[config.mk]
export PLATFORM = ihp-sg13g2
export DESIGN_NAME = key_note_encoder_flat
export DESIGN_NICKNAME = d
export VERILOG_FILES = /design/src/rtl/key_note_encoder_if.sv /design/src/rtl/key_note_encoder.sv /design/src/flat_wrapper.sv
export SDC_FILE = /design/constraint.sdc
export NUM_CORES = 1
export LEC_CHECK = 0
export ABC_AREA = 1
export BUFFER_PORTS_ARGS = -buffer_cell sg13g2_buf_1
export CAP_MARGIN = 10
export CORE_MARGIN = 20
export CORE_UTILIZATION = 55
export CTS_CLUSTER_SIZE = 8
export DETAILED_ROUTE_END_ITERATION = 8
export HOLD_SLACK_MARGIN = 0.1
export PLACE_DENSITY = 0.84
export SLEW_MARGIN = 20
export SYNTH_ARGS = -nofsm -noshare
export SYNTH_HDL_FRONTEND = slang
export SYNTH_SLANG_ARGS = --single-unit
[constraint.sdc]
create_clock -name clk -period 1.8 [get_ports clk]
set_input_delay 0.18 -clock clk [delete_from_list [all_inputs] [get_ports clk]]
set_output_delay 0.18 -clock clk [all_outputs]
set_load 0.005 [all_outputs]
[src/rtl/key_note_encoder_if.sv]
// rtl/key_note_encoder_if.sv - key/note/event signal bundle for key_note_encoder
interface key_note_encoder_if #(
    parameter int NUM_KEYS = 8,
    parameter int OCT_W    = 1
);
    localparam int NW = OCT_W + $clog2(NUM_KEYS);

    logic                key_on;
    logic [NUM_KEYS-1:0] key;
    logic [OCT_W-1:0]    octave;
    logic [NW-1:0]       note_out;
    logic                note_on;
    logic                evt_valid;
    logic                evt_press;
    logic [NW-1:0]       evt_note;
    logic                evt_ready;
    logic                evt_overflow;

    // Board/consumer side drives switches and accepts events.
    modport master (
        output key_on, key, octave, evt_ready,
        input  note_out, note_on, evt_valid, evt_press, evt_note, evt_overflow
    );

    // Encoder side.
    modport slave (
        input  key_on, key, octave, evt_ready,
        output note_out, note_on, evt_valid, evt_press, evt_note, evt_overflow
    );
endinterface

[src/rtl/key_note_encoder.sv]
// rtl/key_note_encoder.sv - debounced key selection to note index with press/release event FIFO
module key_note_encoder #(
    parameter int NUM_KEYS   = 8,
    parameter int OCT_W      = 1,
    parameter int DEB_CYCLES = 20000,
    parameter int MODE       = 0,
    parameter int EVT_DEPTH  = 4
) (
    input logic clk,
    input logic rst_n,
    key_note_encoder_if.slave bus
);
    localparam int KW = $clog2(NUM_KEYS);
    localparam int NW = OCT_W + KW;
    localparam int CW = $clog2(DEB_CYCLES);
    localparam int AW = $clog2(EVT_DEPTH);

    logic [NUM_KEYS-1:0] sync1, sync2, stable, deb_hit, rise;
    logic [CW-1:0]       deb_cnt [NUM_KEYS];
    logic [KW-1:0]       last_key, low_idx, rise_idx, sel_idx;
    logic                any_key, one_hot, sel_valid;
    logic [NW-1:0]       new_note, note_out_r;
    logic                note_on_r;

    logic [1:0]          n_push;
    logic                ev0_press;
    logic [NW-1:0]       ev0_note;

    logic [NW:0]         mem [EVT_DEPTH];
    logic [AW-1:0]       rd_ptr, wr_ptr;
    logic [AW:0]         count, cnt_after, free_slots, n_push_w, n_acc;
    logic                pop, drop, head_load, overflow;
    logic [NW:0]         head, head_next;

    // Two-flop synchroniser on the raw switch levels.
    always_ff @(posedge clk) begin
        if (!rst_n) begin
            sync1 <= '0;
            sync2 <= '0;
        end else begin
            sync1 <= bus.key;
            sync2 <= sync1;
        end
    end

    // A key is accepted on the edge its mismatch run reaches DEB_CYCLES.
    always_comb begin
        for (int i = 0; i < NUM_KEYS; i++) begin
            deb_hit[i] = (sync2[i] != stable[i]) && (deb_cnt[i] == CW'(DEB_CYCLES - 1));
        end
        rise = deb_hit & sync2;
    end

    // Per-key debounce counters and the stable key vector.
    always_ff @(posedge clk) begin
        if (!rst_n) begin
            stable <= '0;
            for (int i = 0; i < NUM_KEYS; i++) deb_cnt[i] <= '0;
        end else begin
            for (int i = 0; i < NUM_KEYS; i++) begin
                if (sync2[i] == stable[i]) begin
                    deb_cnt[i] <= '0;
                end else if (deb_hit[i]) begin
                    stable[i]  <= sync2[i];
                    deb_cnt[i] <= '0;
                end else begin
                    deb_cnt[i] <= deb_cnt[i] + CW'(1);
                end
            end
        end
    end

    // Lowest held key and lowest newly-accepted press.
    always_comb begin
        low_idx  = '0;
        rise_idx = '0;
        for (int i = NUM_KEYS - 1; i >= 0; i--) begin
            if (stable[i]) low_idx = KW'(i);
            if (rise[i])   rise_idx = KW'(i);
        end
        any_key = |stable;
        one_hot = any_key && ((stable & (stable - NUM_KEYS'(1))) == '0);
    end

    // Most recently pressed key, updated on the same edge the stable bit rises.
    always_ff @(posedge clk) begin
        if (!rst_n) begin
            last_key <= '0;
        end else if (|rise) begin
            last_key <= rise_idx;
        end
    end

    // Selection policy; key_on low suppresses any note.
    always_comb begin
        sel_idx   = low_idx;
        sel_valid = 1'b0;
        if (MODE == 0) begin
            sel_valid = one_hot;
        end else if (MODE == 1) begin
            sel_valid = any_key;
        end else begin
            sel_valid = any_key;
            if (stable[last_key]) sel_idx = last_key;
        end
        if (!bus.key_on) sel_valid = 1'b0;
        new_note = sel_valid ? {bus.octave, sel_idx} : '0;
    end

    // Registered note outputs.
    always_ff @(posedge clk) begin
        if (!rst_n) begin
            note_on_r  <= 1'b0;
            note_out_r <= '0;
        end else begin
            note_on_r  <= sel_valid;
            note_out_r <= new_note;
        end
    end

    // Events from the note transition; a note change yields release(old) then press(new).
    always_comb begin
        n_push    = 2'd0;
        ev0_press = 1'b0;
        ev0_note  = note_out_r;
        if (!note_on_r && sel_valid) begin
            n_push    = 2'd1;
            ev0_press = 1'b1;
            ev0_note  = new_note;
        end else if (note_on_r && !sel_valid) begin
            n_push = 2'd1;
        end else if (note_on_r && sel_valid && (new_note != note_out_r)) begin
            n_push = 2'd2;
        end
    end

    // FIFO bookkeeping: pop frees space first, excess pushes drop the latest event.
    always_comb begin
        pop        = (count != '0) && bus.evt_ready;
        cnt_after  = count - (AW + 1)'(pop);
        free_slots = (AW + 1)'(EVT_DEPTH) - cnt_after;
        n_push_w   = (AW + 1)'(n_push);
        drop       = n_push_w > free_slots;
        n_acc      = drop ? free_slots : n_push_w;
        head_load  = 1'b0;
        head_next  = head;
        if (cnt_after != '0) begin
            head_load = 1'b1;
            head_next = mem[rd_ptr + AW'(pop)];
        end else if (n_acc != '0) begin
            head_load = 1'b1;
            head_next = {ev0_press, ev0_note};
        end
    end

    // FIFO storage; contents need no reset since pointers define validity.
    always_ff @(posedge clk) begin
        if (n_acc != '0)              mem[wr_ptr]          <= {ev0_press, ev0_note};
        if (n_acc >= (AW + 1)'(2))    mem[wr_ptr + AW'(1)] <= {1'b1, new_note};
    end

    // FIFO pointers, registered head and sticky overflow.
    always_ff @(posedge clk) begin
        if (!rst_n) begin
            rd_ptr   <= '0;
            wr_ptr   <= '0;
            count    <= '0;
            head     <= '0;
            overflow <= 1'b0;
        end else begin
            rd_ptr <= rd_ptr + AW'(pop);
            wr_ptr <= wr_ptr + AW'(n_acc);
            count  <= cnt_after + n_acc;
            if (head_load) head <= head_next;
            if (drop) overflow <= 1'b1;
        end
    end

    assign bus.note_on      = note_on_r;
    assign bus.note_out     = note_out_r;
    assign bus.evt_valid    = (count != '0);
    assign bus.evt_press    = head[NW];
    assign bus.evt_note     = head[NW-1:0];
    assign bus.evt_overflow = overflow;
endmodule

[src/flat_wrapper.sv]
// flat-port wrapper written by rule: the top's interface ports become plain ports
module key_note_encoder_flat 
#(
    parameter int NUM_KEYS   = 8,
    parameter int OCT_W      = 1,
    parameter int DEB_CYCLES = 20000,
    parameter int MODE       = 0,
    parameter int EVT_DEPTH  = 4
)
  (clk, rst_n, bus_key_on, bus_key, bus_octave, bus_evt_ready, bus_note_out, bus_note_on, bus_evt_valid, bus_evt_press, bus_evt_note, bus_evt_overflow);
  key_note_encoder_if #(.NUM_KEYS(NUM_KEYS), .OCT_W(OCT_W)) bus_i ();
  input logic clk;
  input logic rst_n;
  input wire logic [$bits(bus_i.key_on)-1:0] bus_key_on;
  input wire logic [$bits(bus_i.key)-1:0] bus_key;
  input wire logic [$bits(bus_i.octave)-1:0] bus_octave;
  input wire logic [$bits(bus_i.evt_ready)-1:0] bus_evt_ready;
  output wire logic [$bits(bus_i.note_out)-1:0] bus_note_out;
  output wire logic [$bits(bus_i.note_on)-1:0] bus_note_on;
  output wire logic [$bits(bus_i.evt_valid)-1:0] bus_evt_valid;
  output wire logic [$bits(bus_i.evt_press)-1:0] bus_evt_press;
  output wire logic [$bits(bus_i.evt_note)-1:0] bus_evt_note;
  output wire logic [$bits(bus_i.evt_overflow)-1:0] bus_evt_overflow;
  assign bus_i.key_on = bus_key_on;
  assign bus_i.key = bus_key;
  assign bus_i.octave = bus_octave;
  assign bus_i.evt_ready = bus_evt_ready;
  assign bus_note_out = bus_i.note_out;
  assign bus_note_on = bus_i.note_on;
  assign bus_evt_valid = bus_i.evt_valid;
  assign bus_evt_press = bus_i.evt_press;
  assign bus_evt_note = bus_i.evt_note;
  assign bus_evt_overflow = bus_i.evt_overflow;
  key_note_encoder #(.NUM_KEYS(NUM_KEYS), .OCT_W(OCT_W), .DEB_CYCLES(DEB_CYCLES), .MODE(MODE), .EVT_DEPTH(EVT_DEPTH)) u_core (.clk(clk), .rst_n(rst_n), .bus(bus_i));
endmodule
# [Word-level counts from Yosys, hierarchy flattened]
# Memory sizes are Yosys's and may differ from the RTL's.
# Index checks and enable logic that the tools add are counted.
[word_totals] input_bits=13 latchBits=0 ramBits=140 elab_cells=261 ff_bits=42 mem_bits_ro=0 mem_count=2
[classes] n_bitwise=33 n_mul=0 n_eq_ne=25 n_mux=136 n_reduce_logical=31 add_sub_neg=15 magnitude_cmp=2 n_shift=0 n_div=0
[mem_list] memory="u_core.deb_cnt" depth=8 width=15 read_ports=8 rd_ports_with_merged_regs=0 wr=8 line_no="key_note_encoder.sv:19" rtl="logic [CW-1:0] deb_cnt [NUM_KEYS];"
[mem_list] memory="u_core.mem" depth=4 width=5 read_ports=1 rd_ports_with_merged_regs=0 wr=2 line_no="key_note_encoder.sv:29" rtl="logic [NW:0] mem [EVT_DEPTH];"
[op_table] op="15-bit two-way mux" n=24
[op_table] op="15-bit by 1-bit adder with 15-bit output (second input constant)" n=8
[op_table] op="15-bit equality test (second input constant)" n=8
[op_table] op="1-bit two-way mux" n=96
[op_table] op="3-bit two-way mux" n=9
[op_table] op="1-bit OR" n=24
[op_table] op="2-bit AND reduction" n=9
[op_table] op="1-bit logical AND" n=14
[op_table] op="5-bit two-way mux" n=2
[op_table] op="3-bit nonzero test" n=3
[op_table] op="8-bit bitwise AND" n=1
[op_table] op="1-bit equality test" n=8
[op_table] op="8-bit logical NOT" n=1
[op_table] op="4-bit two-way mux" n=2
[op_table] op="1-bit != test" n=8
[op_table] op="1-bit NOT" n=8
[op_table] op="8-bit OR reduction" n=1
[op_table] op="8-bit by 1-bit subtractor with 8-bit output (second input constant)" n=1
[op_table] op="2-bit two-way mux" n=3
[op_table] op="4-bit != test" n=1
[op_table] op="3-bit adder" n=1
[op_table] op="3-bit by 2-bit greater-or-equal comparator with 1-bit output (second input constant)" n=1
[op_table] op="2-bit by 3-bit > comparator with 1-bit output" n=1
[op_table] op="3-bit by 1-bit subtractor with 3-bit output" n=1
[op_table] op="other kinds (6)" n=7

# [Longest topological paths before layout]
[logic_depth] depth_word=20 mapped_depth=24

# [Worst setup path before layout]
# OpenSTA, ideal clock, no wires.
[synth_path] kind="reg2reg" startpoint="register u_core.stable[1]" endpoint="memory u_core.mem[0][0] (netlist bit)" path_stages_with_launch=21 path_slack_ns=-0.098 setup_time_ns=0.118 required_ns=1.682 path_buffers=3 arrival_ns=1.780 path_cell_list="dfrbpq_1 buf_8 nor2_2 nand2_2 o21ai_1 nor2b_2 nand2_2 xnor2_1 nand3_1 nand3_1 nand2_2 nand3_1 nand2_2 nand2_2 nand2_2 buf_8 nand3_1 buf_8 nor2b_2 nor2b_2 nand2_1"
[synth_lines] item="start: declaration" line_no="key_note_encoder.sv:18" rtl="logic [NUM_KEYS-1:0] sync1, sync2, stable, deb_hit, rise;"
[synth_lines] item="start signal: indexed assignment" line_no="key_note_encoder.sv:64" rtl="stable[i] <= sync2[i];"
[synth_lines] item="end: declaration" line_no="key_note_encoder.sv:29"

==> results.py <==
metrics = {
    "yosys": {
        "ys_types": 30,
        "synth_top_area_share": 0.551,
        "yosysSeqAreaShare": 0.551,
        "synthCells": 1087,
        "ys_top_cells_by_count": "nand2_1, dfrbpq_1, nor2_1",
        "yosys_register_bits": 182,
        "yosysMostFrequentCell": "nand2_1",
        "ys.flop_type": "dfrbpq_1",
        "synth_area_sq_um": 16200,
        "yosys.area.top_type": "dfrbpq_1",
        "synthTopCellsByArea": "dfrbpq_1, nand2_1, nor2_1",
        "synth.avg_cell_area_sq_um": 14.9,
        "synth_warnings": 1,
    },
    "finish": {
        "fin_cells": 1482,
        "filler_cell_count": 1210,
        "num_antenna_cells": 0,
        "finalNetCount": 1487,
        "layout-drive-gt1-share": 0.176,
        "final_util": 0.733,
        "area_growth_pct": 28.9,
    },
    "route": {
        "drt-metal2-wl_um": 15800,
        "wl_metal4_um": 1030,
        "drc": 0,
        "dr.pass1.iters": 5,
        "num_vias": 7634,
        "viasPerCell": 5.15,
        "drt-total-wl_um": 26900,
        "wl_metal3_um": 10200,
        "drt_iter0_markers": 439,
        "wl_per_cell_um": 18.2,
        "detail-route-antenna-nets": 0,
    },
    "sta": {
        "slew_headroom": 0.841,
        "tightestPinTransition_ps": 398,
        "slew_viol_final": 0,
        "hold_violations": 0,
        "rsz0062_at_grt": "yes",
        "fin_crit_sh": 1.10,
        "drv_fanout": 1,
        "finClkSkew_ps": 8.72,
        "timing.final.ws_setup_ps": -172,
        "setup_viol": 28,
        "fin_hold_ws_ps": 216,
        "fmax_mhz": 507,
        "fin_crit_ps": 1970,
    },
    "setup_path": {
        "path_cells": "nor2_2 -> nand2_2 -> buf_1 -> nor2_2 -> nand3_1 -> nand2_2 -> nand2_2 -> nand2_2 -> nor2_2 -> nand3_1 -> nand3_1 -> nand2_2 -> nand3_1 -> nand2_2 -> nand2_2 -> nand2_2 -> nand3_1 -> buf_8 -> nor2b_2 -> nor2b_2 -> nand2_1",
        "worstSetupStartpoint": "u_core.stable[3]",
        "crit_required_ps": 2050,
        "cp_common_cell": "nand2_2",
        "crit_path_end_kind": "register",
        "worstPathMaxFanout": 8,
        "rr_startpoint": "u_core.stable[3]",
        "slowest_delay_ps": 190,
        "r2r_slack_ps": -170,
        "slowest_stage": "dfrbpq_2",
        "critPathTopFamily": "simple AND/OR/NAND/NOR gates",
        "arrival_ps": 2220,
        "start_kind": "register",
        "path_buf_inv": 2,
        "crit_type": "reg -> reg",
    },
    "clock_network": {
        "ctsHtreeMaxLevel": 5,
        "clock_latency_ps": 370,
        "cts_root_buf": "buf_8",
        "cts_made_buffers": 49,
        "clk_path_buf_depth": 3,
        "clock_sinks": 182,
        "clk_pin_slew_ps": 30,
        "cts_tree": "built",
    },
    "global_routing": {
        "grt_pass1_vias": 7315,
        "grt_first_pass_wirelength_um": 42600,
        "grt_usage": 0.0783,
        "antenna_found_initial": 0,
        "grt_max_degree": 17,
        "grt_overflow": 0,
    },
    "floorplanning": {
        "die_h_um": 211,
        "io_pins": 25,
        "rows": 44,
        "taps": 0,
        "dieArea_sq_um": 44700,
        "die_w_um": 211,
        "coreArea_sq_um": 28400,
        "initial_core_util": 0.569,
    },
    "power": {
        "ir_drop_uv": 8070,
        "p_per_area_nw_per_um2": 460,
        "p_leak_uw": 0.608,
        "finalPower_uw": 9590,
    },
    "outcome": {
        "failed_checks": "fanout limit, setup timing",
        "outcome": "complete, but fails checks",
    },
    "place": {
        "portBuffers": 24,
        "pre_cts_ws_ps": -137,
        "place.gp.congestion": 0.493,
        "placed_cells": 1371,
        "dp_hpwl_um": 18700,
    },
    "worst_hold_path": {
        "hp-class": "in -> reg",
        "worstHoldStart": "bus_evt_ready",
    },
    "flow_run": {
        "max_cap_violations": 0,
    },
}
==> logic make-up after synthesis <==
| group | synth area share |
|---|---|
| flip-flops | 0.551 |
| AND/OR/NAND/NOR | 0.336 |
| other | 0.000449 |
| buffers and inverters | 0.0711 |
| XOR/XNOR | 0.0162 |
| AO/OA/AOI/OAI | 0.0244 |
==> cell usage in the layout, fill, tap and decap left out, types with 39 or more instances in the layout <==
cell        n
dfrbpq_1  171
inv_2      39
inv_1     127
nand3_1    47
nand2_1   120
buf_8      39
nor3_1    122
nor2_1    156
nand2_2    75
buf_1     154
tiehi     182
==> cell type report <==
class	instances	area (sq um)	share of cell area
Sequential cell	182	8940	0.429
Multi-Input combinational cell	717	6530	0.313
Timing Repair Buffer	186	1580	0.0757
Clock buffer	49	1500	0.0722
Tie cell	182	1320	0.0634
Inverter	156	920	0.0441
Clock inverter	10	54.4	0.00261
==> per-layer routing <==
layer	part of all wire	global-route usage	up-vias
Metal1	-	-	4166
Metal2	0.58	0.213	3276
Metal5	0	0	-
Metal4	0.038	0.000693	0
Metal3	0.38	0.112	192
==> state kept, by name, summed over array words and instances, names as in the netlist <==
name / flops
u_core.deb_cnt: 120
u_core.mem: 20
u_core.stable: 8
u_core.sync1: 8
u_core.sync2: 8
u_core.head: 5
u_core.bus.note_out: 4
u_core.count: 3
u_core.rd_ptr: 2
u_core.wr_ptr: 2
u_core.bus.evt_overflow: 1
u_core.bus.note_on: 1
==> final timing paths <==
| check | endpoint | cells after the start |
|---|---|---|
| max | u_core.mem[0][0] | 21 |
| min | u_core.rd_ptr[0] | 5 |
| max reg2reg | u_core.mem[0][0] | 21 |
| min reg2reg | u_core.sync2[0] | 2 |
==> power breakdown <==
| group | switching (uW) | total [uW] | internal [uW] |
|---|---|---|---|
| logic | 104 | 149 | 45.2 |
| registers | 12.5 | 5530 | 5520 |
| clock network | 1260 | 3910 | 2650 |
==> through the flow <==
stage	TNS [ps]	cell area (sq um)
2_1_floorplan	-413	17500
3_3_place_gp	-235	18200
3_5_place_dp	-2040	18200
4_1_cts	-1340	20300
5_1_grt	-8820	20800
6_report	-3810	20800
==> tightest hold or removal path: stages <==
cell      delay (ps)
buf_1             60
nand2_1           50
nand2b_1          60
nand2_1          130
nor2_1            60
==> repair_timing <==
action	in CTS	in global routing
hold endpoints to repair	11	0
resized for setup	30	139
setup buffers	27	24
hold buffers	10	0
endpoints found under the setup margin	34	61
pin swaps	12	33
(Power assumes the default switching activity.)
